The PDK used here is ASAP7 with modified .lib files: the timing, capacitance and power values were changed, while the .lef, .gds and wire RC files are unchanged. All results below are for the modified .lib, and differ from what the original PDK gives.

### config.mk
export PLATFORM = asap7
export DESIGN_NAME = agendador_rega
export DESIGN_NICKNAME = d
export VERILOG_FILES = /design/src/rtl/regador_pkg.sv /design/src/rtl/divisor_tempo.sv /design/src/rtl/agendador_rega.sv
export SDC_FILE = /design/constraint.sdc
export NUM_CORES = 1
export LEC_CHECK = 0
export ABC_AREA = 1
export BUFFER_PORTS_ARGS = -buffer_cell BUFx2_ASAP7_75t_R
export CORE_MARGIN = 0.75
export CORE_UTILIZATION = 46
export CORNER = TC
export CTS_BUF_LIST = BUFx8_ASAP7_75t_R
export CTS_CLUSTER_SIZE = 12
export DETAILED_ROUTE_END_ITERATION = 12
export GPL_ROUTABILITY_DRIVEN = 0
export PLACE_DENSITY_LB_ADDON = 0.15
export SLEW_MARGIN = 40
export SYNTH_ARGS = -nofsm -noshare
export SYNTH_HDL_FRONTEND = slang
export SYNTH_HIERARCHICAL = 1
export SYNTH_MINIMUM_KEEP_SIZE = 0
export SYNTH_SLANG_ARGS = --single-unit
export TC_NLDM_LIB_FILES = /design/modified/asap7sc7p5t_AO_RVT_TT_nldm_211120.lib /design/modified/asap7sc7p5t_INVBUF_RVT_TT_nldm_220122.lib /design/modified/asap7sc7p5t_OA_RVT_TT_nldm_211120.lib /design/modified/asap7sc7p5t_SIMPLE_RVT_TT_nldm_211120.lib /design/modified/asap7sc7p5t_SEQ_RVT_TT_nldm_220123.lib
### constraint.sdc
# times in ps, capacitances in fF
create_clock -name clk -period 765 [get_ports clk]
set_clock_uncertainty 5 [all_clocks]
set_input_delay 114.75 -clock clk [delete_from_list [all_inputs] [get_ports clk]]
set_output_delay 114.75 -clock clk [all_outputs]
set_load 3 [all_outputs]
### src/rtl/regador_pkg.sv
// +----------------------------------------------------------------------+
// | regador_pkg                                                           |
// | Shared types and helpers for the irrigation scheduler.                |
// | Rev 1.0 - initial release                                             |
// +----------------------------------------------------------------------+
`default_nettype none

package regador_pkg;

  localparam int N_PLANTAS = 3;

  typedef logic [1:0] planta_t;
  typedef logic [3:0] periodo_t;

  localparam planta_t PLANTA_NENHUMA = 2'd3;

  typedef enum logic [1:0] {
    IDLE    = 2'd0,
    REGANDO = 2'd1,
    PAUSA   = 2'd2
  } estado_t;

  // Lowest-index set bit wins; PLANTA_NENHUMA when nothing is pending.
  function automatic planta_t menor_pendente(input logic [N_PLANTAS-1:0] p);
    planta_t k;
    k = PLANTA_NENHUMA;
    for (int i = N_PLANTAS - 1; i >= 0; i--) begin
      if (p[i]) k = planta_t'(i);
    end
    return k;
  endfunction

  // One-hot mask for a plant index; all-zero for PLANTA_NENHUMA.
  function automatic logic [N_PLANTAS-1:0] um_quente(input planta_t k);
    logic [N_PLANTAS-1:0] v;
    v = '0;
    for (int i = 0; i < N_PLANTAS; i++) begin
      if (k == planta_t'(i)) v[i] = 1'b1;
    end
    return v;
  endfunction

endpackage

`default_nettype wire

### src/rtl/divisor_tempo.sv
// +----------------------------------------------------------------------+
// | divisor_tempo                                                         |
// | Free-running prescaler and seconds-of-day counter producing           |
// | one-cycle seg_tick / dia_tick strobes.                                |
// | Rev 1.0 - initial release                                             |
// +----------------------------------------------------------------------+
`default_nettype none

module divisor_tempo #(
  parameter int CLK_HZ      = 60,
  parameter int SEG_POR_DIA = 86400
) (
  input  logic clk,
  input  logic rst,
  output logic seg_tick_o,
  output logic dia_tick_o
);

  localparam int PW = (CLK_HZ > 1) ? $clog2(CLK_HZ) : 1;
  localparam int SW = (SEG_POR_DIA > 1) ? $clog2(SEG_POR_DIA) : 1;
  localparam logic [PW-1:0] PRESC_MAX = PW'(CLK_HZ - 1);
  localparam logic [SW-1:0] SEG_MAX   = SW'(SEG_POR_DIA - 1);

  logic [PW-1:0] presc_q, presc_d;
  logic [SW-1:0] seg_q, seg_d;

  // Strobes are decoded from the current count so they line up with the wrap.
  assign seg_tick_o = (presc_q == PRESC_MAX);
  assign dia_tick_o = seg_tick_o && (seg_q == SEG_MAX);

  // Next count: prescaler wraps every second, seconds wrap every day.
  always_comb begin
    presc_d = seg_tick_o ? '0 : presc_q + PW'(1);
    seg_d   = seg_q;
    if (seg_tick_o) begin
      seg_d = (seg_q == SEG_MAX) ? '0 : seg_q + SW'(1);
    end
  end

  // Counter registers.
  always_ff @(posedge clk or posedge rst) begin
    if (rst) begin
      presc_q <= '0;
      seg_q   <= '0;
    end else begin
      presc_q <= presc_d;
      seg_q   <= seg_d;
    end
  end

endmodule

`default_nettype wire

### src/rtl/agendador_rega.sv
// +----------------------------------------------------------------------+
// | agendador_rega                                                        |
// | Irrigation scheduler: per-plant day periods, manual requests and a    |
// | one-pump-at-a-time watering sequencer with pressure-recovery pause.   |
// | Optional: REGA_SENSOR_UMIDADE_EN adds umido/pulado soil-wet skipping. |
// | Rev 1.0 - initial release                                             |
// +----------------------------------------------------------------------+
`default_nettype none

module agendador_rega
  import regador_pkg::*;
#(
  parameter int CLK_HZ      = 60,
  parameter int SEG_POR_DIA = 86400,
  parameter int REGA_SEG    = 10
) (
  input  logic       clk,
  input  logic       rst,
  input  logic       cfg_valid,
  output logic       cfg_ready,
  input  logic [1:0] cfg_planta,
  input  logic [3:0] cfg_periodo,
  input  logic [2:0] rega_manual,
`ifdef REGA_SENSOR_UMIDADE_EN
  input  logic [2:0] umido,
  output logic [2:0] pulado,
`endif
  output logic       pump1,
  output logic       pump2,
  output logic       pump3,
  output logic [2:0] pendente,
  output logic [1:0] ativa
);

  localparam logic [7:0] DUR_INI = 8'(REGA_SEG);

  logic w_seg_tick;
  logic w_dia_tick;

  divisor_tempo #(
    .CLK_HZ      (CLK_HZ),
    .SEG_POR_DIA (SEG_POR_DIA)
  ) u_divisor (
    .clk        (clk),
    .rst        (rst),
    .seg_tick_o (w_seg_tick),
    .dia_tick_o (w_dia_tick)
  );

  estado_t    estado_q, estado_d;
  planta_t    ativa_q, ativa_d;
  logic [7:0] dur_q, dur_d;
  logic [2:0] pump_q, pump_d;
  logic [2:0] pendente_q, pendente_d;
  periodo_t   periodo_q [N_PLANTAS];
  periodo_t   periodo_d [N_PLANTAS];
  periodo_t   dia_cnt_q [N_PLANTAS];
  periodo_t   dia_cnt_d [N_PLANTAS];
`ifdef REGA_SENSOR_UMIDADE_EN
  logic [2:0] pulado_q, pulado_d;
`endif

  logic [2:0] w_limpa;
  planta_t    w_sel;
  logic       w_pular;
  logic       w_cfg_aceito;

  // Configuration is refused only while a pump is running.
  assign cfg_ready    = (estado_q != REGANDO);
  assign w_cfg_aceito = cfg_valid && cfg_ready;
  assign w_sel        = menor_pendente(pendente_q);

`ifdef REGA_SENSOR_UMIDADE_EN
  assign w_pular = |(umido & um_quente(w_sel));
  assign pulado  = pulado_q;
`else
  assign w_pular = 1'b0;
`endif

  // Sequencer next state: select, water for DUR_INI seconds, then pause one tick.
  always_comb begin
    estado_d = estado_q;
    ativa_d  = ativa_q;
    dur_d    = dur_q;
    pump_d   = pump_q;
    w_limpa  = '0;
`ifdef REGA_SENSOR_UMIDADE_EN
    pulado_d = '0;
`endif
    case (estado_q)
      IDLE: begin
        if (pendente_q != '0) begin
          w_limpa = um_quente(w_sel);
          if (w_pular) begin
`ifdef REGA_SENSOR_UMIDADE_EN
            pulado_d = um_quente(w_sel);
`endif
          end else begin
            ativa_d  = w_sel;
            dur_d    = DUR_INI;
            pump_d   = um_quente(w_sel);
            estado_d = REGANDO;
          end
        end
      end
      REGANDO: begin
        if (w_seg_tick) begin
          if (dur_q <= 8'd1) begin
            dur_d    = '0;
            pump_d   = '0;
            ativa_d  = PLANTA_NENHUMA;
            estado_d = PAUSA;
          end else begin
            dur_d = dur_q - 8'd1;
          end
        end
      end
      PAUSA: begin
        if (w_seg_tick) estado_d = IDLE;
      end
      default: begin
        estado_d = IDLE;
        pump_d   = '0;
        ativa_d  = PLANTA_NENHUMA;
      end
    endcase
  end

  // Per-plant day counting and request flags; new requests beat the
  // selection clear, and an accepted configuration beats everything.
  always_comb begin
    pendente_d = (pendente_q & ~w_limpa) | rega_manual;
    for (int i = 0; i < N_PLANTAS; i++) begin
      periodo_d[i] = periodo_q[i];
      dia_cnt_d[i] = dia_cnt_q[i];
      if (w_cfg_aceito && (cfg_planta == planta_t'(i))) begin
        periodo_d[i]  = cfg_periodo;
        dia_cnt_d[i]  = '0;
        pendente_d[i] = 1'b0;
      end else if (w_dia_tick && (periodo_q[i] != '0)) begin
        if (dia_cnt_q[i] == (periodo_q[i] - 4'd1)) begin
          dia_cnt_d[i]  = '0;
          pendente_d[i] = 1'b1;
        end else begin
          dia_cnt_d[i] = dia_cnt_q[i] + 4'd1;
        end
      end
    end
  end

  // Sequencer state register.
  always_ff @(posedge clk or posedge rst) begin
    if (rst) begin
      estado_q <= IDLE;
      ativa_q  <= PLANTA_NENHUMA;
      dur_q    <= '0;
      pump_q   <= '0;
    end else begin
      estado_q <= estado_d;
      ativa_q  <= ativa_d;
      dur_q    <= dur_d;
      pump_q   <= pump_d;
    end
  end

  // Plant configuration, day counter and request registers.
  always_ff @(posedge clk or posedge rst) begin
    if (rst) begin
      for (int i = 0; i < N_PLANTAS; i++) begin
        periodo_q[i] <= '0;
        dia_cnt_q[i] <= '0;
      end
      pendente_q <= '0;
    end else begin
      for (int i = 0; i < N_PLANTAS; i++) begin
        periodo_q[i] <= periodo_d[i];
        dia_cnt_q[i] <= dia_cnt_d[i];
      end
      pendente_q <= pendente_d;
    end
  end

`ifdef REGA_SENSOR_UMIDADE_EN
  // Skip strobe register.
  always_ff @(posedge clk or posedge rst) begin
    if (rst) pulado_q <= '0;
    else     pulado_q <= pulado_d;
  end
`endif

  assign pump1    = pump_q[0];
  assign pump2    = pump_q[1];
  assign pump3    = pump_q[2];
  assign pendente = pendente_q;
  assign ativa    = ativa_q;

endmodule

`default_nettype wire

### asap7_excerpts/config.mk
# Excerpt of asap7/config.mk
# The design's config.mk overrides what is set with ?=.
export DONT_USE_CELLS          = *x1p*_ASAP7* *xp*_ASAP7*
export DONT_USE_CELLS          += SDF* ICG*
export IO_PLACER_H             ?= M4
export IO_PLACER_V             ?= M5
export PLACE_DENSITY ?= 0.60
export MIN_ROUTING_LAYER       ?= M2
export MIN_CLK_ROUTING_LAYER   ?= M4
export MAX_ROUTING_LAYER       ?= M7
### asap7_excerpts/tech.lef
# Excerpt of asap7/lef/asap7_tech_1x_201209.lef
LAYER M1
  TYPE ROUTING ;
  DIRECTION VERTICAL ;
  PITCH 0.036 ;
  WIDTH 0.018 ;
END M1
LAYER M2
  TYPE ROUTING ;
  DIRECTION HORIZONTAL ;
  WIDTH 0.018 ;
  PITCH 0.045 0.036 ;
END M2
LAYER M3
  TYPE ROUTING ;
  DIRECTION VERTICAL ;
  PITCH 0.036 ;
  WIDTH 0.018 ;
END M3
LAYER M4
  TYPE ROUTING ;
  DIRECTION HORIZONTAL ;
  PITCH 0.048 ;
  WIDTH 0.024 ;
END M4
LAYER M5
  TYPE ROUTING ;
  DIRECTION VERTICAL ;
  PITCH 0.048 ;
  WIDTH 0.024 ;
END M5
LAYER M6
  TYPE ROUTING ;
  DIRECTION HORIZONTAL ;
  PITCH 0.064 ;
  WIDTH 0.032 ;
END M6
LAYER M7
  TYPE ROUTING ;
  DIRECTION VERTICAL ;
  PITCH 0.064 ;
  WIDTH 0.032 ;
  TYPE ROUTING ;
  DIRECTION VERTICAL ;
END M7
# Excerpt of asap7/lef/asap7sc7p5t_28_R_1x_220121a.lef
SITE asap7sc7p5t
  CLASS CORE ;
  SIZE 0.054 BY 0.270 ;
END asap7sc7p5t
### asap7_excerpts/setRC.tcl
# Excerpt of asap7/setRC.tcl
# Resistance in kohm and capacitance in fF, per um of wire. Final timing uses extracted values instead.
set_layer_rc -layer M2 -resistance 4.62311E-02 -capacitance 1.84542E-01
set_layer_rc -layer M3 -resistance 3.63251E-02 -capacitance 1.53955E-01
set_layer_rc -layer M4 -resistance 2.03083E-02 -capacitance 1.89434E-01
set_layer_rc -layer M5 -resistance 1.93005E-02 -capacitance 1.71593E-01
set_layer_rc -layer M6 -resistance 1.18619E-02 -capacitance 1.76146E-01
set_layer_rc -layer M7 -resistance 1.25311E-02 -capacitance 1.47030E-01
set_wire_rc -signal -resistance 3.23151E-02 -capacitance 1.73323E-01
set_wire_rc -clock -resistance 5.13971E-02 -capacitance 1.44549E-01
### asap7_excerpts/modified/cells.lib
/* modified .lib (not the original values) */
/* Excerpt of the modified library that the flow read. Cells: for some kinds of gate, the type with
   the most instances after synthesis of run 1. Some cells of the worst setup path after synthesis
   of run 1 are included. Some of that path's arcs have their delay table, with only the index
   points near the path's slews and loads. Where several tables fit an arc's edges, the slowest sets
   its delay; tables that set no delay on this path are left out. Further tables are examples, with
   their first few index points only. Units and nominal conditions, the same in each file, are given
   once. Other cells, attributes and tables are omitted. */
/* /design/modified/asap7sc7p5t_AO_RVT_TT_nldm_211120.lib (modified) */
library (asap7sc7p5t_AO_RVT_TT_nldm_211120) {
  delay_model : table_lookup;
  capacitive_load_unit (1,ff);
  leakage_power_unit : "1pW";
  time_unit : "1ps";
  voltage_unit : "1V";
  input_threshold_pct_fall : 50;
  input_threshold_pct_rise : 50;
  nom_voltage : 0.7;
  output_threshold_pct_fall : 50;
  output_threshold_pct_rise : 50;
  slew_lower_threshold_pct_fall : 10;
  slew_lower_threshold_pct_rise : 10;
  slew_upper_threshold_pct_fall : 90;
  slew_upper_threshold_pct_rise : 90;
  lu_table_template (delay_template_7x7_x1) {
    variable_1 : input_net_transition;
    variable_2 : total_output_net_capacitance;
  }
  cell (AO21x1_ASAP7_75t_R) {
    area : 0.08748;
    leakage_power () {
      value : 124.973;
    }
    pin (Y) {
      direction : output;
      function : "(A1 * A2) + (B)";
    }
    pin (A1) {
      direction : input;
      capacitance : 0.467061;
    }
    pin (A2) {
      direction : input;
      capacitance : 0.478817;
    }
    pin (B) {
      direction : input;
      capacitance : 0.479419;
    }
  }
  cell (AOI211x1_ASAP7_75t_R) {
    area : 0.17496;
    pin (Y) {
      direction : output;
      function : "(!A1 * !B * !C) + (!A2 * !B * !C)";
      timing () {
        related_pin : "B";
        timing_sense : negative_unate;
        timing_type : combinational;
        when : "(!A1 * A2 * !C)";
        cell_fall (delay_template_7x7_x1) {
          index_1 ("5, 10, 20");
          index_2 ("2.88, 5.76");
          values ( \
            "13.217, 21.3416", \
            "14.7385, 22.8231", \
            "17.7346, 25.8167" \
          );
        }
      }
    }
    pin (A1) {
      direction : input;
      capacitance : 0.689936;
    }
    pin (A2) {
      direction : input;
      capacitance : 0.760249;
    }
    pin (B) {
      direction : input;
      capacitance : 0.739764;
    }
    pin (C) {
      direction : input;
      capacitance : 0.80992;
    }
  }
}
/* /design/modified/asap7sc7p5t_INVBUF_RVT_TT_nldm_220122.lib (modified) */
library (asap7sc7p5t_INVBUF_RVT_TT_nldm_211120) {
  lu_table_template (delay_template_7x7_x1) {
    variable_1 : input_net_transition;
    variable_2 : total_output_net_capacitance;
  }
  cell (BUFx2_ASAP7_75t_R) {
    area : 0.0729;
    leakage_power () {
      value : 260.574;
    }
    pin (Y) {
      direction : output;
      function : "A";
      timing () {
        related_pin : "A";
        timing_sense : positive_unate;
        timing_type : combinational;
        cell_rise (delay_template_7x7_x1) {
          index_1 ("5, 10, 20");
          index_2 ("1.44, 2.88");
          values ( \
            "14.5682, 17.4205", \
            "16.0975, 18.8898", \
            "18.8765, 21.6878" \
          );
        }
      }
    }
    pin (A) {
      direction : input;
      capacitance : 0.550307;
    }
  }
  cell (INVx1_ASAP7_75t_R) {
    area : 0.04374;
    leakage_power () {
      value : 62.9253;
    }
    pin (Y) {
      direction : output;
      function : "!A";
      timing () {
        related_pin : "A";
        timing_sense : negative_unate;
        timing_type : combinational;
        cell_rise (delay_template_7x7_x1) {
          index_1 ("5, 10");
          index_2 ("0.72, 1.44");
          values ( \
            "7.25251, 10.3333", \
            "9.13433, 12.1967" \
          );
        }
      }
    }
    pin (A) {
      direction : input;
      capacitance : 0.626127;
    }
  }
}
/* /design/modified/asap7sc7p5t_OA_RVT_TT_nldm_211120.lib (modified) */
library (asap7sc7p5t_OA_RVT_TT_nldm_211120) {
  lu_table_template (delay_template_7x7_x1) {
    variable_1 : input_net_transition;
    variable_2 : total_output_net_capacitance;
  }
  cell (OAI21x1_ASAP7_75t_R) {
    area : 0.11664;
    leakage_power () {
      value : 218.533;
    }
    pin (Y) {
      direction : output;
      function : "(!A1 * !A2) + (!B)";
      timing () {
        related_pin : "B";
        timing_sense : negative_unate;
        timing_type : combinational;
        when : "(!A1 * A2)";
        cell_fall (delay_template_7x7_x1) {
          index_1 ("10, 20");
          index_2 ("2.88, 5.76");
          values ( \
            "13.8475, 21.0046", \
            "16.6608, 23.7064" \
          );
        }
      }
    }
    pin (A1) {
      direction : input;
      capacitance : 1.03453;
    }
    pin (A2) {
      direction : input;
      capacitance : 0.885822;
    }
    pin (B) {
      direction : input;
      capacitance : 1.16314;
    }
  }
}
/* /design/modified/asap7sc7p5t_SIMPLE_RVT_TT_nldm_211120.lib (modified) */
library (asap7sc7p5t_SIMPLE_RVT_TT_nldm_211120) {
  lu_table_template (delay_template_7x7_x1) {
    variable_1 : input_net_transition;
    variable_2 : total_output_net_capacitance;
  }
  power_lut_template (power_template_7x7_x1) {
    variable_1 : input_transition_time;
    variable_2 : total_output_net_capacitance;
  }
  cell (AND3x1_ASAP7_75t_R) {
    area : 0.08748;
    leakage_power () {
      value : 172.3;
    }
    pin (Y) {
      direction : output;
      function : "(A * B * C)";
      timing () {
        related_pin : "A";
        timing_sense : positive_unate;
        timing_type : combinational;
        cell_rise (delay_template_7x7_x1) {
          index_1 ("5, 10");
          index_2 ("0.72, 1.44, 2.88");
          values ( \
            "27.598, 32.3639, 40.5143", \
            "29.2307, 34.0562, 42.113" \
          );
        }
      }
    }
    pin (A) {
      direction : input;
      capacitance : 0.55437;
    }
    pin (B) {
      direction : input;
      capacitance : 0.519834;
    }
    pin (C) {
      direction : input;
      capacitance : 0.519153;
    }
  }
  cell (NAND2x1_ASAP7_75t_R) {
    area : 0.08748;
    leakage_power () {
      value : 179.734;
    }
    pin (Y) {
      direction : output;
      function : "(!A) + (!B)";
      internal_power () {
        related_pin : "B";
        rise_power (power_template_7x7_x1) {
          index_1 ("5, 10, 20");
          index_2 ("0.72, 1.44, 2.88");
          values ( \
            "0.255941, 0.266123, 0.274369", \
            "0.245872, 0.253849, 0.263076", \
            "0.235912, 0.241981, 0.251175" \
          );
        }
      }
    }
    pin (A) {
      direction : input;
      capacitance : 0.821852;
    }
    pin (B) {
      direction : input;
      capacitance : 0.821975;
    }
  }
  cell (NAND2x2_ASAP7_75t_R) {
    area : 0.1458;
    pin (Y) {
      direction : output;
      function : "(!A) + (!B)";
      timing () {
        related_pin : "B";
        timing_sense : negative_unate;
        timing_type : combinational;
        cell_rise (delay_template_7x7_x1) {
          index_1 ("40, 80");
          index_2 ("5.76, 11.52");
          values ( \
            "24.9681, 34.8698", \
            "33.9549, 46.4823" \
          );
        }
      }
    }
    pin (A) {
      direction : input;
      capacitance : 1.5953;
    }
    pin (B) {
      direction : input;
      capacitance : 1.6928;
    }
  }
  cell (NOR2x1_ASAP7_75t_R) {
    area : 0.08748;
    leakage_power () {
      value : 106.682;
    }
    pin (Y) {
      direction : output;
      function : "(!A * !B)";
      internal_power () {
        related_pin : "B";
        rise_power (power_template_7x7_x1) {
          index_1 ("5, 10, 20");
          index_2 ("0.72, 1.44");
          values ( \
            "0.209835, 0.213947", \
            "0.203182, 0.20951", \
            "0.198614, 0.201986" \
          );
        }
      }
    }
    pin (A) {
      direction : input;
      capacitance : 1.02139;
    }
    pin (B) {
      direction : input;
      capacitance : 1.03752;
    }
  }
  cell (NOR2x2_ASAP7_75t_R) {
    area : 0.1458;
    pin (Y) {
      direction : output;
      function : "(!A * !B)";
      timing () {
        related_pin : "B";
        timing_sense : negative_unate;
        timing_type : combinational;
        cell_rise (delay_template_7x7_x1) {
          index_1 ("10, 20, 40");
          index_2 ("1.44, 2.88");
          values ( \
            "8.70404, 11.3286", \
            "10.9368, 14.0888", \
            "13.924, 18.0362" \
          );
        }
      }
    }
    pin (A) {
      direction : input;
      capacitance : 1.96941;
    }
    pin (B) {
      direction : input;
      capacitance : 2.09185;
    }
  }
  cell (OR2x2_ASAP7_75t_R) {
    area : 0.08748;
    leakage_power () {
      value : 138.171;
    }
    pin (Y) {
      direction : output;
      function : "(A) + (B)";
      timing () {
        related_pin : "A";
        timing_sense : positive_unate;
        timing_type : combinational;
        cell_rise (delay_template_7x7_x1) {
          index_1 ("5, 10");
          index_2 ("1.44, 2.88");
          values ( \
            "26.5399, 31.3793", \
            "29.0705, 33.9327" \
          );
        }
      }
    }
    pin (A) {
      direction : input;
      capacitance : 0.3395;
    }
    pin (B) {
      direction : input;
      capacitance : 0.348912;
    }
  }
  cell (TIEHIx1_ASAP7_75t_R) {
    area : 0.04374;
    leakage_power () {
      value : 1.11358;
    }
    pin (H) {
      direction : output;
      function : "1";
    }
  }
  cell (XOR2x2_ASAP7_75t_R) {
    area : 0.16038;
    leakage_power () {
      value : 433.124;
    }
    pin (Y) {
      direction : output;
      function : "(A * !B) + (!A * B)";
      timing () {
        related_pin : "A";
        timing_sense : positive_unate;
        timing_type : combinational;
        when : "!B";
        cell_rise (delay_template_7x7_x1) {
          index_1 ("5, 10, 20");
          index_2 ("1.44, 2.88, 5.76");
          values ( \
            "21.9495, 25.672, 32.0518", \
            "23.0989, 26.8189, 33.1986", \
            "25.2302, 28.9328, 35.2903" \
          );
        }
      }
    }
    pin (A) {
      direction : input;
      capacitance : 0.819545;
    }
    pin (B) {
      direction : input;
      capacitance : 0.865108;
    }
  }
}
/* /design/modified/asap7sc7p5t_SEQ_RVT_TT_nldm_220123.lib (modified) */
library (asap7sc7p5t_SEQ_RVT_TT_nldm_220123) {
  lu_table_template (delay_template_7x7) {
    variable_1 : input_net_transition;
    variable_2 : total_output_net_capacitance;
  }
  power_lut_template (passive_power_template_7x1) {
    variable_1 : input_transition_time;
  }
  cell (DFFASRHQNx1_ASAP7_75t_R) {
    area : 0.37908;
    leakage_power () {
      value : 320.296;
    }
    pin (QN) {
      direction : output;
      function : "IQN";
      timing () {
        related_pin : "CLK";
        timing_sense : non_unate;
        timing_type : rising_edge;
        cell_rise (delay_template_7x7) {
          index_1 ("5, 10, 20");
          index_2 ("0.72, 1.44");
          values ( \
            "41.5417, 45.7428", \
            "42.9387, 47.1384", \
            "45.6565, 49.8703" \
          );
        }
      }
    }
    pin (CLK) {
      direction : input;
      capacitance : 0.333287;
      internal_power () {
        when : "(!D * !RESETN * !SETN * !QN)";
        rise_power (passive_power_template_7x1) {
          index_1 ("5, 10");
          values ( \
            "0.213611, 0.211286" \
          );
        }
      }
    }
    pin (D) {
      direction : input;
      capacitance : 0.404409;
    }
    pin (RESETN) {
      direction : input;
      capacitance : 0.532649;
    }
    pin (SETN) {
      direction : input;
      capacitance : 0.777204;
    }
    ff (IQN,IQNN) {
      clear : "!SETN";
      clocked_on : "CLK";
      next_state : "!D";
      preset : "!RESETN";
    }
  }
}
Results with the modified .lib:
; ---- After elaboration in Yosys (flattened, before gate mapping)
; Index checks and enable logic that the tools add are counted.
[totals]
regBits = 65
latch_bits = 0
ram_bits = 0
rom_bits = 0
in_bits = 12
out_inout_bits = 9
word_cells = 110
mem_count = 0
[op_classes]
add_sub_neg = 9
mul = 0
div = 0
order_cmp = 1
eq_ne = 16
n_shift = 0
n_mux = 45
bitwise = 4
n_reduce_logical = 22
[ops]
columns = cell, n
row1 = $mux 4, 9
row2 = $mux 8, 3
row3 = $mux 2, 9
row4 = $add 17x1->17 const B, 1
row5 = $eq 17x17->1 const B, 1
row6 = $mux 17, 1
row7 = $pmux 8 s2, 1
row8 = $mux 3, 5
row9 = $mux 1, 13
row10 = $add 4x1->4 const B, 3
row11 = $eq 4x4->1, 3
row12 = $pmux 2 s3, 2
row13 = $reduce_bool 4->1, 3
row14 = $sub 4x1->4 const B, 3
row15 = $pmux 3 s3, 1
row16 = $le 8x1->1 const B, 1
row17 = $logic_and 1x1->1, 8
row18 = $reduce_and 4->1, 2
row19 = $reduce_bool 2->1, 4
row20 = $sub 8x1->8 const B, 1
row21 = $add 6x1->6 const B, 1
row22 = $eq 2x1->1 const B, 3
row23 = $eq 2x2->1 const B, 3
row24 = $eq 6x6->1 const B, 1
row25 = other kinds (10), 15

; ---- Longest topological paths before layout
; Gate-level depths: netlist of run 1.
[depth]
depth_word = 13
ltp_mapped = 11
ltp_nobuf = 10

; ---- Cells and area by module
; Netlist of run 1, hierarchy kept.
[by_module_without_submodules]
columns = module, instances, cells_each, area_each_um2, seq_area_each_um2
row1 = agendador_rega, 1, 346, 45.373, 15.921
row2 = divisor_tempo, 1, 174, 23.940, 8.719

; ---- Worst setup path before layout of run 1
; No wires, ideal clock.
[synth_path]
kind = input to register
start = in cfg_valid
end = reg dia_cnt_q[4] (netlist name)
setup_ps = 18.9
arrival_ps = 230.4
required_time_ps = 741.1
setup_slack_ps = 510.7
cell_stages = 7
path_cell_list = INVx1 AOI211x1 NAND2x2 INVx3 NOR2x2 OAI21x1 OAI21x1
[synth_via]
elab_chain_cells = 3
[synth_lines]
columns = item, line_no
row1 = "start, declared", agendador_rega.sv:19  ; input logic cfg_valid,
row2 = $logic_and 1x1->1 *, agendador_rega.sv:70  ; assign w_cfg_aceito = cfg_valid && cfg_ready;
row3 = $logic_and 1x1->1 *, agendador_rega.sv:136  ; if (w_cfg_aceito && (cfg_planta == planta_t'(i))) begin
row4 = $mux 4 or $reduce_bool 2->1 (tied branches), -
row5 = "end signal, assigned by index", agendador_rega.sv:177  ; dia_cnt_q[i] <= dia_cnt_d[i];
row6 = "end, declared", agendador_rega.sv:57  ; periodo_t dia_cnt_q [N_PLANTAS];
; Mark *: on every way between the ends. The rest lies on a longest branch, timed or not.
; A chain may end at the register's enable or synchronous reset.

; ---- Final worst setup path of run 1
[layout_path]
start = reg estado_q[1]
end = out cfg_ready
[layout_via]
elab_chain_cells = 1
[layout_lines]
columns = item, line_no
row1 = "start, declared", agendador_rega.sv:50  ; estado_t estado_q, estado_d;
row2 = "start signal, assigned", agendador_rega.sv:159  ; estado_q <= estado_d;
row3 = $ne 2x1->1, agendador_rega.sv:69  ; assign cfg_ready = (estado_q != REGANDO);
row4 = "end, declared", agendador_rega.sv:20  ; output logic cfg_ready,
; No other way between the ends.

; ---- The excerpt's cells in the synthesized netlist of run 1
[synth_cells_by_type]
columns = lib_cell, n, area_um2
row1 = NAND2x1, 91, 7.961
row2 = INVx1, 78, 3.412
row3 = NOR2x1, 67, 5.861
row4 = DFFASRHQNx1, 65, 24.640
row5 = OAI21x1, 44, 5.132
row6 = AO21x1, 23, 2.012
row7 = XOR2x2, 17, 2.726
row8 = NOR2x2, 14, 2.041
row9 = NAND2x2, 13, 1.895
row10 = BUFx2, 6, 0.437
row11 = AND3x1, 5, 0.437
row12 = OR2x2, 2, 0.175
row13 = TIEHIx1, 2, 0.087
row14 = AOI211x1, 1, 0.175
row15 = other types (18), 92, 12.320
row16 = all cells, 520, 69.313

; ---- Cell delays on the worst setup path before layout of run 1
; No wires, ideal clock.
[synth_launch]
kind = input to register
input_arrival_ps = 114.8
[synth_path_arcs]
columns = lib_cell, pins, edge_in_out, in_slew_ps, fanout, load_cap_fF, cell_delay_ps, out_arrival_ps
row1 = INVx1, A -> Y, fall -> rise, 0.0, 1, 0.73, 5.4, 120.2
row2 = AOI211x1, B -> Y, rise -> fall, 8.2, 2, 3.39, 15.6, 135.8
row3 = NAND2x2, B -> Y, fall -> rise, 46.1, 10, 9.93, 33.8, 169.6
row4 = INVx3, A -> Y, rise -> fall, 44.1, 5, 5.11, 20.4, 189.9
row5 = NOR2x2, B -> Y, fall -> rise, 22.7, 2, 1.79, 12.1, 202.1
row6 = OAI21x1, B -> Y, rise -> fall, 14.4, 4, 3.54, 16.7, 218.8
row7 = OAI21x1, A2 -> Y, fall -> rise, 23.8, 1, 0.40, 11.6, 230.4
[synth_path_end]
arrival_ps = 230.4
required_time_ps = 741.1
setup_slack_ps = 510.7

Results with the modified .lib:
==> metrics.yaml, run 1 <==
seq_power_share: 0.408
clock_latency_ps: 44
crit_path_end_kind: "primary output"
htreeDepth: 3
fin_nets: 618
worstSetupPathType: "flip-flop to primary output"
worst_slew_pin_slew_ps: 161
wl_um: 1060
power_leakage_uw: 0.0885
p_comb_frac: 0.101
dr_wl_m4_um: 50
drv_slew: 0
rows: 45
drv_cap: 0
grt_pass1_wl_um: 1840
gr-total-overflow: 0
m2_length_um: 438
ys_ff_latch: 65
finalCritPeriodShare: 0.391
setup_tns_ps: 0
crit_required_ps: 645
p_int_uw: 93.0
grt.total_usage: 0.0742
clk_pin_slew_ps: 11
first_iter_violations: 47
drc_errors: 0
core-area_um2: 149
postSynthCellCount: 520
cp-start-kind: "flip-flop"
clock_sinks: 65
relSlewSlack: 0.496
hp-class: "flip-flop to flip-flop"
drive_above_1_share: 0.173
via_count: 4246
vias_per_cell: 6.06
cp_max_fo: 7
cp.arrival_ps: 179
cts-root-buf: "BUFx8"
max_freq_mhz: 3350
clockBufferDepth: 2
die_y_um: 13.8
cts_tree: "done"
drt-wirelength-per-cell_um: 1.51
synth_cell_types: 32
cts_made_buffers: 9
numPortBuffers: 20
p_switching_uw: 41.3
hpwl_um: 834
grt_max_degree: 43
ir_drop_mv: 0.577
synth_flop_cell: "DFFASRHQNx1"
first_pass_iters: 2
power_density_nw_per_um2: 1740
ctsHoldBuffers: 0
syn_to_final_growth_pct: 11.7
synth-warning-count: 33
ant_nets: 0
fp.dieArea_um2: 190
wl_m3_um: 546
grt_pass1_vias: 4057
p_clk_frac: 0.491
synthArstFlopShare: 1.00
swShare: 0.307
initial_core_util: 0.465
holdWs_ps: 40.3
cts_resized: 0
final-setup-viol-count: 0
syn_area_per_cell_um2: 0.133
syn_area_um2: 69.3
cts_setup_buffers: 0
rsz0062_at_grt: "false"
status: "completed"
timing.final.hold_violations: 0
finalCriticalPeriod_ps: 299
ys_seq_area_frac: 0.355
diodes: 0
ios: 21
dieWidth_um: 13.8
power by group through the flow:
stage | combinational, uW | sequential, uW | clock (uW)
final | 13.6 | 54.8 | 65.9
after global routing | 14.7 | 54.9 | 71.0
after CTS | 13.6 | 54.8 | 67.7
after detailed placement | 13.6 | 55.7 | 0
after global placement | 13.5 | 55.7 | 0
after floorplan | 12.4 | 54.5 | 0
cells in the mapped netlist (13+ instances only):
cell | count | share of area
XOR2x2 | 17 | 0.039
AOI21x1 | 22 | 0.037
NOR2x2 | 14 | 0.029
OAI21x1 | 44 | 0.074
NAND3x1 | 28 | 0.065
AO21x1 | 23 | 0.029
DFFASRHQNx1 | 65 | 0.36
NAND2x1 | 91 | 0.11
INVx1 | 78 | 0.049
NOR2x1 | 67 | 0.085
NAND2x2 | 13 | 0.027
logic make-up (layout without fill, tap and decap cells):
family,count (synthesis),after routing,share of synthesized area
AOI/OAI and AO/OA,95,95,0.151
other,2,65,0.00126
buffers and inverters,99,127,0.0747
xor gates and xnor gates,27,27,0.0629
and+or+nand+nor,232,232,0.354
DFF,65,65,0.355
critical path, cell delays in order, from the launching register on:
cell and delay, ps:
DFFASRHQNx1 72, NAND2x2 34, BUFx2 27
registers in the layout, summed over array words and instances, names as in the netlist:
name and count:
pump_q 3, u_divisor/presc_q 6, ativa 2, u_divisor/seg_q 17
pendente 3, periodo_q 12, dia_cnt_q 12, estado_q 2
dur_q 8
final cells by class:
cell class / count / area [um^2]
clock inverters: 5 / 0.219
fillers: 822 / 71.5
flip-flops and latches: 65 / 24.6
clock buffers: 11 / 1.92
well taps: 90 / 2.62
repair buffers: 21 / 1.55
multi-input cells: 354 / 39.4
inverters: 90 / 4.18
tie cells: 65 / 2.84
metrics by stage:
step	area [um^2]	utilization	setup slack [ps]	total power [uW]	std cells
2_1_floorplan	72.1	-	511	67.0	583
3_3_place_gp	75.2	0.505	480	69.2	685
3_5_place_dp	75.2	0.505	479	69.3	685
4_1_cts	77.4	0.520	465	136	701
5_1_grt	77.4	0.520	458	141	701
6_report	77.4	0.520	466	134	701
path summary, 6_finish.rpt:
kind | to | from | slack (ps) | cells past startpoint
worst min register to register | dur_q[7] | dur_q[7] | 40 | 1
min in group asynchronous | periodo_q[3] | rst | 104 | 3
worst min-delay path | dur_q[7] | dur_q[7] | 40 | 1
worst max register to register | dia_cnt_q[8] | u_divisor/presc_q[3] | 491 | 10
worst max-delay path | cfg_ready | estado_q[1] | 466 | 2
max in group asynchronous | ativa[0] | rst | 605 | 3
placed cells by master (no fill, tap or decap), types with 5 or more instances in the layout:
master / synthesis / layout
AND3x1: 5 / 5
AOI21x1: 22 / 22
OAI21x1: 44 / 44
XOR2x2: 17 / 17
BUFx8: 0 / 11
NAND2x1: 91 / 91
NOR2x2: 14 / 14
AO21x1: 23 / 23
INVx2: 8 / 8
TIEHIx1: 2 / 65
DFFASRHQNx1: 65 / 65
NOR2x1: 67 / 67
NAND2x2: 13 / 13
BUFx2: 6 / 20
XNOR2x2: 8 / 8
NAND3x1: 28 / 28
INVx1: 78 / 83
routing by layer:
layer	part of all wire	track usage	up-vias
M7	0	0	-
M6	0	0	0
M5	0.023	0.0266	0
M4	0.047	0.0175	19
M3	0.52	0.153	118
M2	0.41	0.164	2403
M1	-	-	1706
Note: power is estimated with default switching activity, not from simulation.
==> run 2, diff against run 1 <==
Clock period 765 ps to 310 ps, I/O delays scaled along.
Results with the modified .lib:
==> run 2 against run 1 <==
- design area about the same
- count of clock-buffer cells in the layout is 2 lower
- first-iteration DRC count grew 40%
- sequential share of layout area about the same
- sequential power up 150%
- wire length increased by 1.6%
- via count up 0.87%
- sequential cell count unchanged
- non-clock buffer count is 2 higher
- power up 140%
- core utilization barely moved
- worst hold slack worse by 23 ps
- critical endpoint is now dia_cnt_q[2]
- highest routed layer unchanged
==> metrics.yaml, run 2 (same netlist as run 1, synthesis figures left out) <==
status: "completed"
m2_length_um: 451  # +3.0%
dp_cells: 687  # +0.29%
dr_wl_m4_um: 44  # -12%
cp.arrival_ps: 284  # +105 ps
clock_latency_ps: 44  # about the same
grtUsagem3: 0.150  # -0.00321
finalCriticalPeriod_ps: 261
grt_use_m4: 0.0160  # -0.00146
rsz0062_at_grt: "false"
cts_resized: 0  # unchanged
r2r_slack_ps: 49  # -442 ps
ant_nets: 0  # unchanged
grt.total_usage: 0.0736  # -0.000652
largest_register_ffs: 17  # unchanged
power_leakage_uw: 0.0883  # -0.24%
hp-class: "input pin to flip-flop"
via_count: 4283  # +0.87%
grt_pass1_wl_um: 1830  # -0.81%
fin_nets: 620  # +0.32%
crit_required_ps: 333  # -312 ps
ir_drop_mv: 1.54  # +170%
clockBufferDepth: 2  # unchanged
grt_max_degree: 24  # -44%
layout_commonest_cell: "NAND2x1"
power_density_nw_per_um2: 4140  # +140%
r2r_start: "u_divisor/seg_q[14]"
final-setup-viol-count: 0  # unchanged
relSlewSlack: 0.488  # -0.00786
ios: 21  # unchanged
numPortBuffers: 20  # unchanged
wl_um: 1080  # +1.6%
drc_errors: 0  # unchanged
drv_slew: 0  # unchanged
ctsHoldBuffers: 0  # unchanged
instances_no_fill: 703  # +0.29%
min_from: "rega_manual[2]"
htreeDepth: 3  # unchanged
cts_made_buffers: 9  # unchanged
dpl_cell_area_um2: 75.4  # +0.23%
finalInstanceArea_um2: 77.3  # about the same
crit_path_end_kind: "flip-flop"
fp.dieArea_um2: 190  # unchanged
first_pass_iters: 2  # unchanged
clock_sinks: 65  # unchanged
use_m2: 0.167  # +0.00241
vias_per_cell: 6.09  # +0.58%
grt_busiest_layer: "M2"
first_iter_violations: 66  # +40%
max_freq_mhz: 3830
top_register: "u_divisor/seg_q"
cp-start-kind: "flip-flop"
cp_max_fo: 5  # -2
drive_above_1_share: 0.176  # +0.00270
cts_tree: "done"
timing.final.hold_violations: 0  # unchanged
cts_setup_buffers: 0  # unchanged
rows: 45  # unchanged
finalCritPeriodShare: 0.841
clk_pin_slew_ps: 11  # about the same
wl_m3_um: 559  # +2.4%
hpwl_um: 841  # +0.84%
final_cell_mix: "NAND2x1, INVx1, NOR2x1"
setup_tns_ps: 0  # unchanged
drv_cap: 0  # unchanged
syn_to_final_growth_pct: 11.6  # about the same
top_regs: "u_divisor/seg_q x17, dia_cnt_q x12, periodo_q x12"
core-area_um2: 149  # unchanged
drt-wirelength-per-cell_um: 1.53  # +1.3%
die_y_um: 13.8  # unchanged
worstSetupPathType: "flip-flop to flip-flop"
cp-startpoint: "u_divisor/seg_q[14]"
gr-total-overflow: 0  # unchanged
worst_slew_pin_slew_ps: 164  # +2.52 ps
initial_core_util: 0.465  # unchanged
cts-root-buf: "BUFx8"
grt_pass1_vias: 4073  # +0.39%
diodes: 0  # unchanged
dieWidth_um: 13.8  # unchanged
-- run 2: final cells by class --
type / count / area [um^2]
clock buffers: 9 / 1.57
tie cells: 65 / 2.84
inverters: 90 / 4.18
repair buffers: 23 / 1.72
flip-flops and latches: 65 / 24.6
well taps: 90 / 2.62
clock inverters: 7 / 0.335
fillers: 807 / 71.6
multi-input cells: 354 / 39.4
-- run 2: critical path, stage by stage, from the launching register on --
cell and delay (ps):
DFFASRHQNx1 54, INVx1 30, AND4x1 48, NAND3x1 11
NOR2x1 19, NAND2x1 23, NOR2x1 19, OAI21x1 21
OAI21x1 13
-- run 2: metal layers --
metal | up-vias | part of all wire
M1 | 1710 | -
M2 | 2453 | 0.42
M3 | 100 | 0.52
M4 | 20 | 0.041
M5 | 0 | 0.020
M6 | 0 | 0
M7 | - | 0
-- run 2: where the power goes --
group / switching, uW / total, uW / internal, uW
clock network: 77.1 / 151 / 74.0
logic: 21.3 / 33.6 / 12.2
registers: 5.37 / 135 / 130
-- run 2: path summary, 6_finish.rpt --
check                          endpoint  cells after the start
setup / recovery           dia_cnt_q[2]                      8
hold / removal              pendente[2]                      3
setup reg to reg           dia_cnt_q[2]                      8
hold reg to reg                ativa[0]                      1
max in group asynchronous  dia_cnt_q[9]                      3
min in group asynchronous  dia_cnt_q[3]                      2
-- run 2: through the flow --
| step | setup WS (ps) | hold slack [ps] | utilization | power, uW |
|---|---|---|---|---|
| 3_3_place_gp | 51.8 | 39.9 | 0.506 | 171 |
| 4_1_cts | 48.7 | 16.4 | 0.519 | 324 |
| 5_1_grt | 36.4 | 16.5 | 0.519 | 335 |
| 6_report | 49.2 | 17.7 | 0.519 | 320 |
| 3_5_place_dp | 47.1 | 40.5 | 0.506 | 171 |
| 2_1_floorplan | 57.4 | 38.8 | - | 165 |
==> run 3, diff against run 2 <==
Clock period 310 ps to 210 ps, I/O delays scaled along.
Results with the modified .lib:
==> run 3 against run 2 <==
- the flow now finishes with violations (setup timing)
- sequential share of layout area decreased by 3.0 points
- die area unchanged
- setup slack worse by 58 ps
- design area grew 10%
- combinational power increased by 68%
- global-route usage rose by 0.58 points
- final cell count up 11%
- non-clock buffer count grew 76
- highest routed layer unchanged
==> metrics.yaml, run 3 (same netlist as run 1, synthesis figures left out) <==
status: "finished with violations"
violations: "setup timing"
largest_register_ffs: 17  # unchanged
ctsHoldBuffers: 0  # unchanged
finalCritPeriodShare: 1.04  # +0.202
dpl_cell_area_um2: 81.8  # +8.5%
cts_made_buffers: 9  # unchanged
first_iter_violations: 57  # -14%
cp-start-kind: "flip-flop"
first_pass_iters: 3  # +1
power_density_nw_per_um2: 5890  # +43%
wl_um: 1130  # +4.5%
utilization: 0.574  # +0.0544
fp.dieArea_um2: 190  # unchanged
finalInstanceArea_um2: 85.4  # +10%
crit_path_frequent_cell: "OAI21x1"
core-area_um2: 149  # unchanged
drv_slew: 0  # unchanged
final-setup-viol-count: 14  # +14
grt_pass1_wl_um: 1970  # +7.9%
dieWidth_um: 13.8  # unchanged
clk_pin_slew_ps: 11  # about the same
hp-class: "input pin to flip-flop"
drv_cap: 0  # unchanged
hpwl_um: 919  # +9.3%
cp_slowest_stage_delay_ps: 51  # -3 ps
ios: 21  # unchanged
holdWs_ps: 1.52  # -16.2 ps
ant_nets: 0  # unchanged
gr-total-overflow: 0  # unchanged
rsz0062_at_grt: "true"
rows: 45  # unchanged
worstSetupPathType: "flip-flop to flip-flop"
worstPathCellList: "INVx2, AND4x1, NAND3x1, NOR2x2, NAND2x2, NOR2x1, OAI21x1, OAI21x1"
layout_commonest_cell: "NAND2x1"
diodes: 0  # unchanged
grt.total_usage: 0.0793  # +0.00578
timing.final.hold_violations: 0  # unchanged
top_regs: "u_divisor/seg_q x17, dia_cnt_q x12, periodo_q x12"
power_leakage_uw: 0.122  # +38%
fin_nets: 697  # +12%
htreeDepth: 3  # unchanged
drc_errors: 0  # unchanged
max_freq_mhz: 4560  # +19%
via_count: 4389  # +2.5%
cts_tree: "done"
crit_required_ps: 233  # -100 ps
clock_latency_ps: 44  # about the same
cp.arrival_ps: 242  # -42 ps
ir_drop_mv: 2.27  # +47%
clock_sinks: 65  # unchanged
clockBufferDepth: 2  # unchanged
final_cell_mix: "NAND2x1, BUFx3, INVx1"
finalCriticalPeriod_ps: 219  # -41.6 ps
syn_to_final_growth_pct: 23.3
vias_per_cell: 5.63  # -7.5%
fin_ws_ps: -9.14  # -58.4 ps
critPathSlowestCell: "DFFASRHQNx1"
drt-wirelength-per-cell_um: 1.44  # -5.7%
die_y_um: 13.8  # unchanged
grt_max_degree: 30  # +25%
crit_path_end_kind: "flip-flop"
numPortBuffers: 20  # unchanged
critical_path_buf_inv_count: 1  # unchanged
grt_pass1_vias: 4453  # +9.3%
cp_top_family: "simple AND/OR/NAND/NOR gates"
initial_core_util: 0.465  # unchanged
cts-root-buf: "BUFx8"
drive_above_1_share: 0.293  # +0.117
worst_slew_pin_slew_ps: 58.3  # -106 ps
top_register: "u_divisor/seg_q"
cp_max_fo: 4  # -1
relSlewSlack: 0.818  # +0.330
-- run 3: changes by cell type in the layout (fill, tap and decap cells not counted) --
cell and change:
BUFx2 -1, NAND2x2 +6, BUFx4f +1, NOR2x1 -2, BUFx6f +3, NAND2x1 -5
NAND3x2 +2, NOR2x2 +2, NAND3x1 -2, INVx2 +5, INVx1 -9, BUFx3 +73
BUFx8 +3
-- run 3: stage by stage --
step	std cells	setup TNS (ps)	setup slack [ps]	power, uW
finish	779	-99.7	-9.14	503
global route	779	-359	-19.2	525
CTS	777	-99.4	-10.0	508
detailed placement	757	-245	-15.9	256
global placement	757	-175	-13.0	256
floorplan	583	-871	-36.9	244
-- run 3: where the power goes --
part	switching, uW	internal, uW	leakage, uW
sequential	4.77	191	0.0115
clock	111	139	0.00560
combinational	35.6	20.8	0.105
total	152	351	0.122
-- run 3: final timing paths --
path / from / end / slack, ps / cells after the start
worst max-delay path: u_divisor/seg_q[8] / dia_cnt_q[8] / -9 / 8
worst min-delay path: rega_manual[2] / pendente[2] / 2 / 3
worst max register to register: u_divisor/seg_q[8] / dia_cnt_q[8] / -9 / 8
worst min register to register: ativa[0] / ativa[0] / 40 / 1
max in group asynchronous: rst / dia_cnt_q[10] / 161 / 3
min in group asynchronous: rst / periodo_q[3] / 11 / 3
-- run 3: worst register-to-register path: cells and delay by family, from the launching register on --
| family | cells | stage delay (ps) |
|---|---|---|
| AO/OA/AOI/OAI | 2 | 33 |
| buffers and inverters | 1 | 13 |
| flip-flops | 1 | 51 |
| AND/OR/NAND/NOR | 5 | 101 |
-- run 3: layer usage --
metal	GRT usage	wire (um)	vias up
M1	-	-	1861
M2	0.180	467	2428
M3	0.164	583	84
M4	0.0179	54	16
M5	0.0226	20	0
M6	0	0	0
M7	0	0	-
-- run 3: layout make-up --
type | count | area (um^2)
clock buffer | 12 | 2.10
multi-input combinational | 355 | 40.2
inverter | 90 | 4.27
sequential | 65 | 24.6
tap | 90 | 2.62
fill | 828 | 63.5
timing repair buffer | 99 | 8.59
tie | 65 | 2.84
clock inverter | 3 | 0.146
-- run 3: timing repair --
action                     in CTS  in global routing
setup endpoints to repair      32                 35
setup buffers                   4                  2
gates resized for setup        14                  5
pin swaps                      13                 16
gates cloned                    1                  0
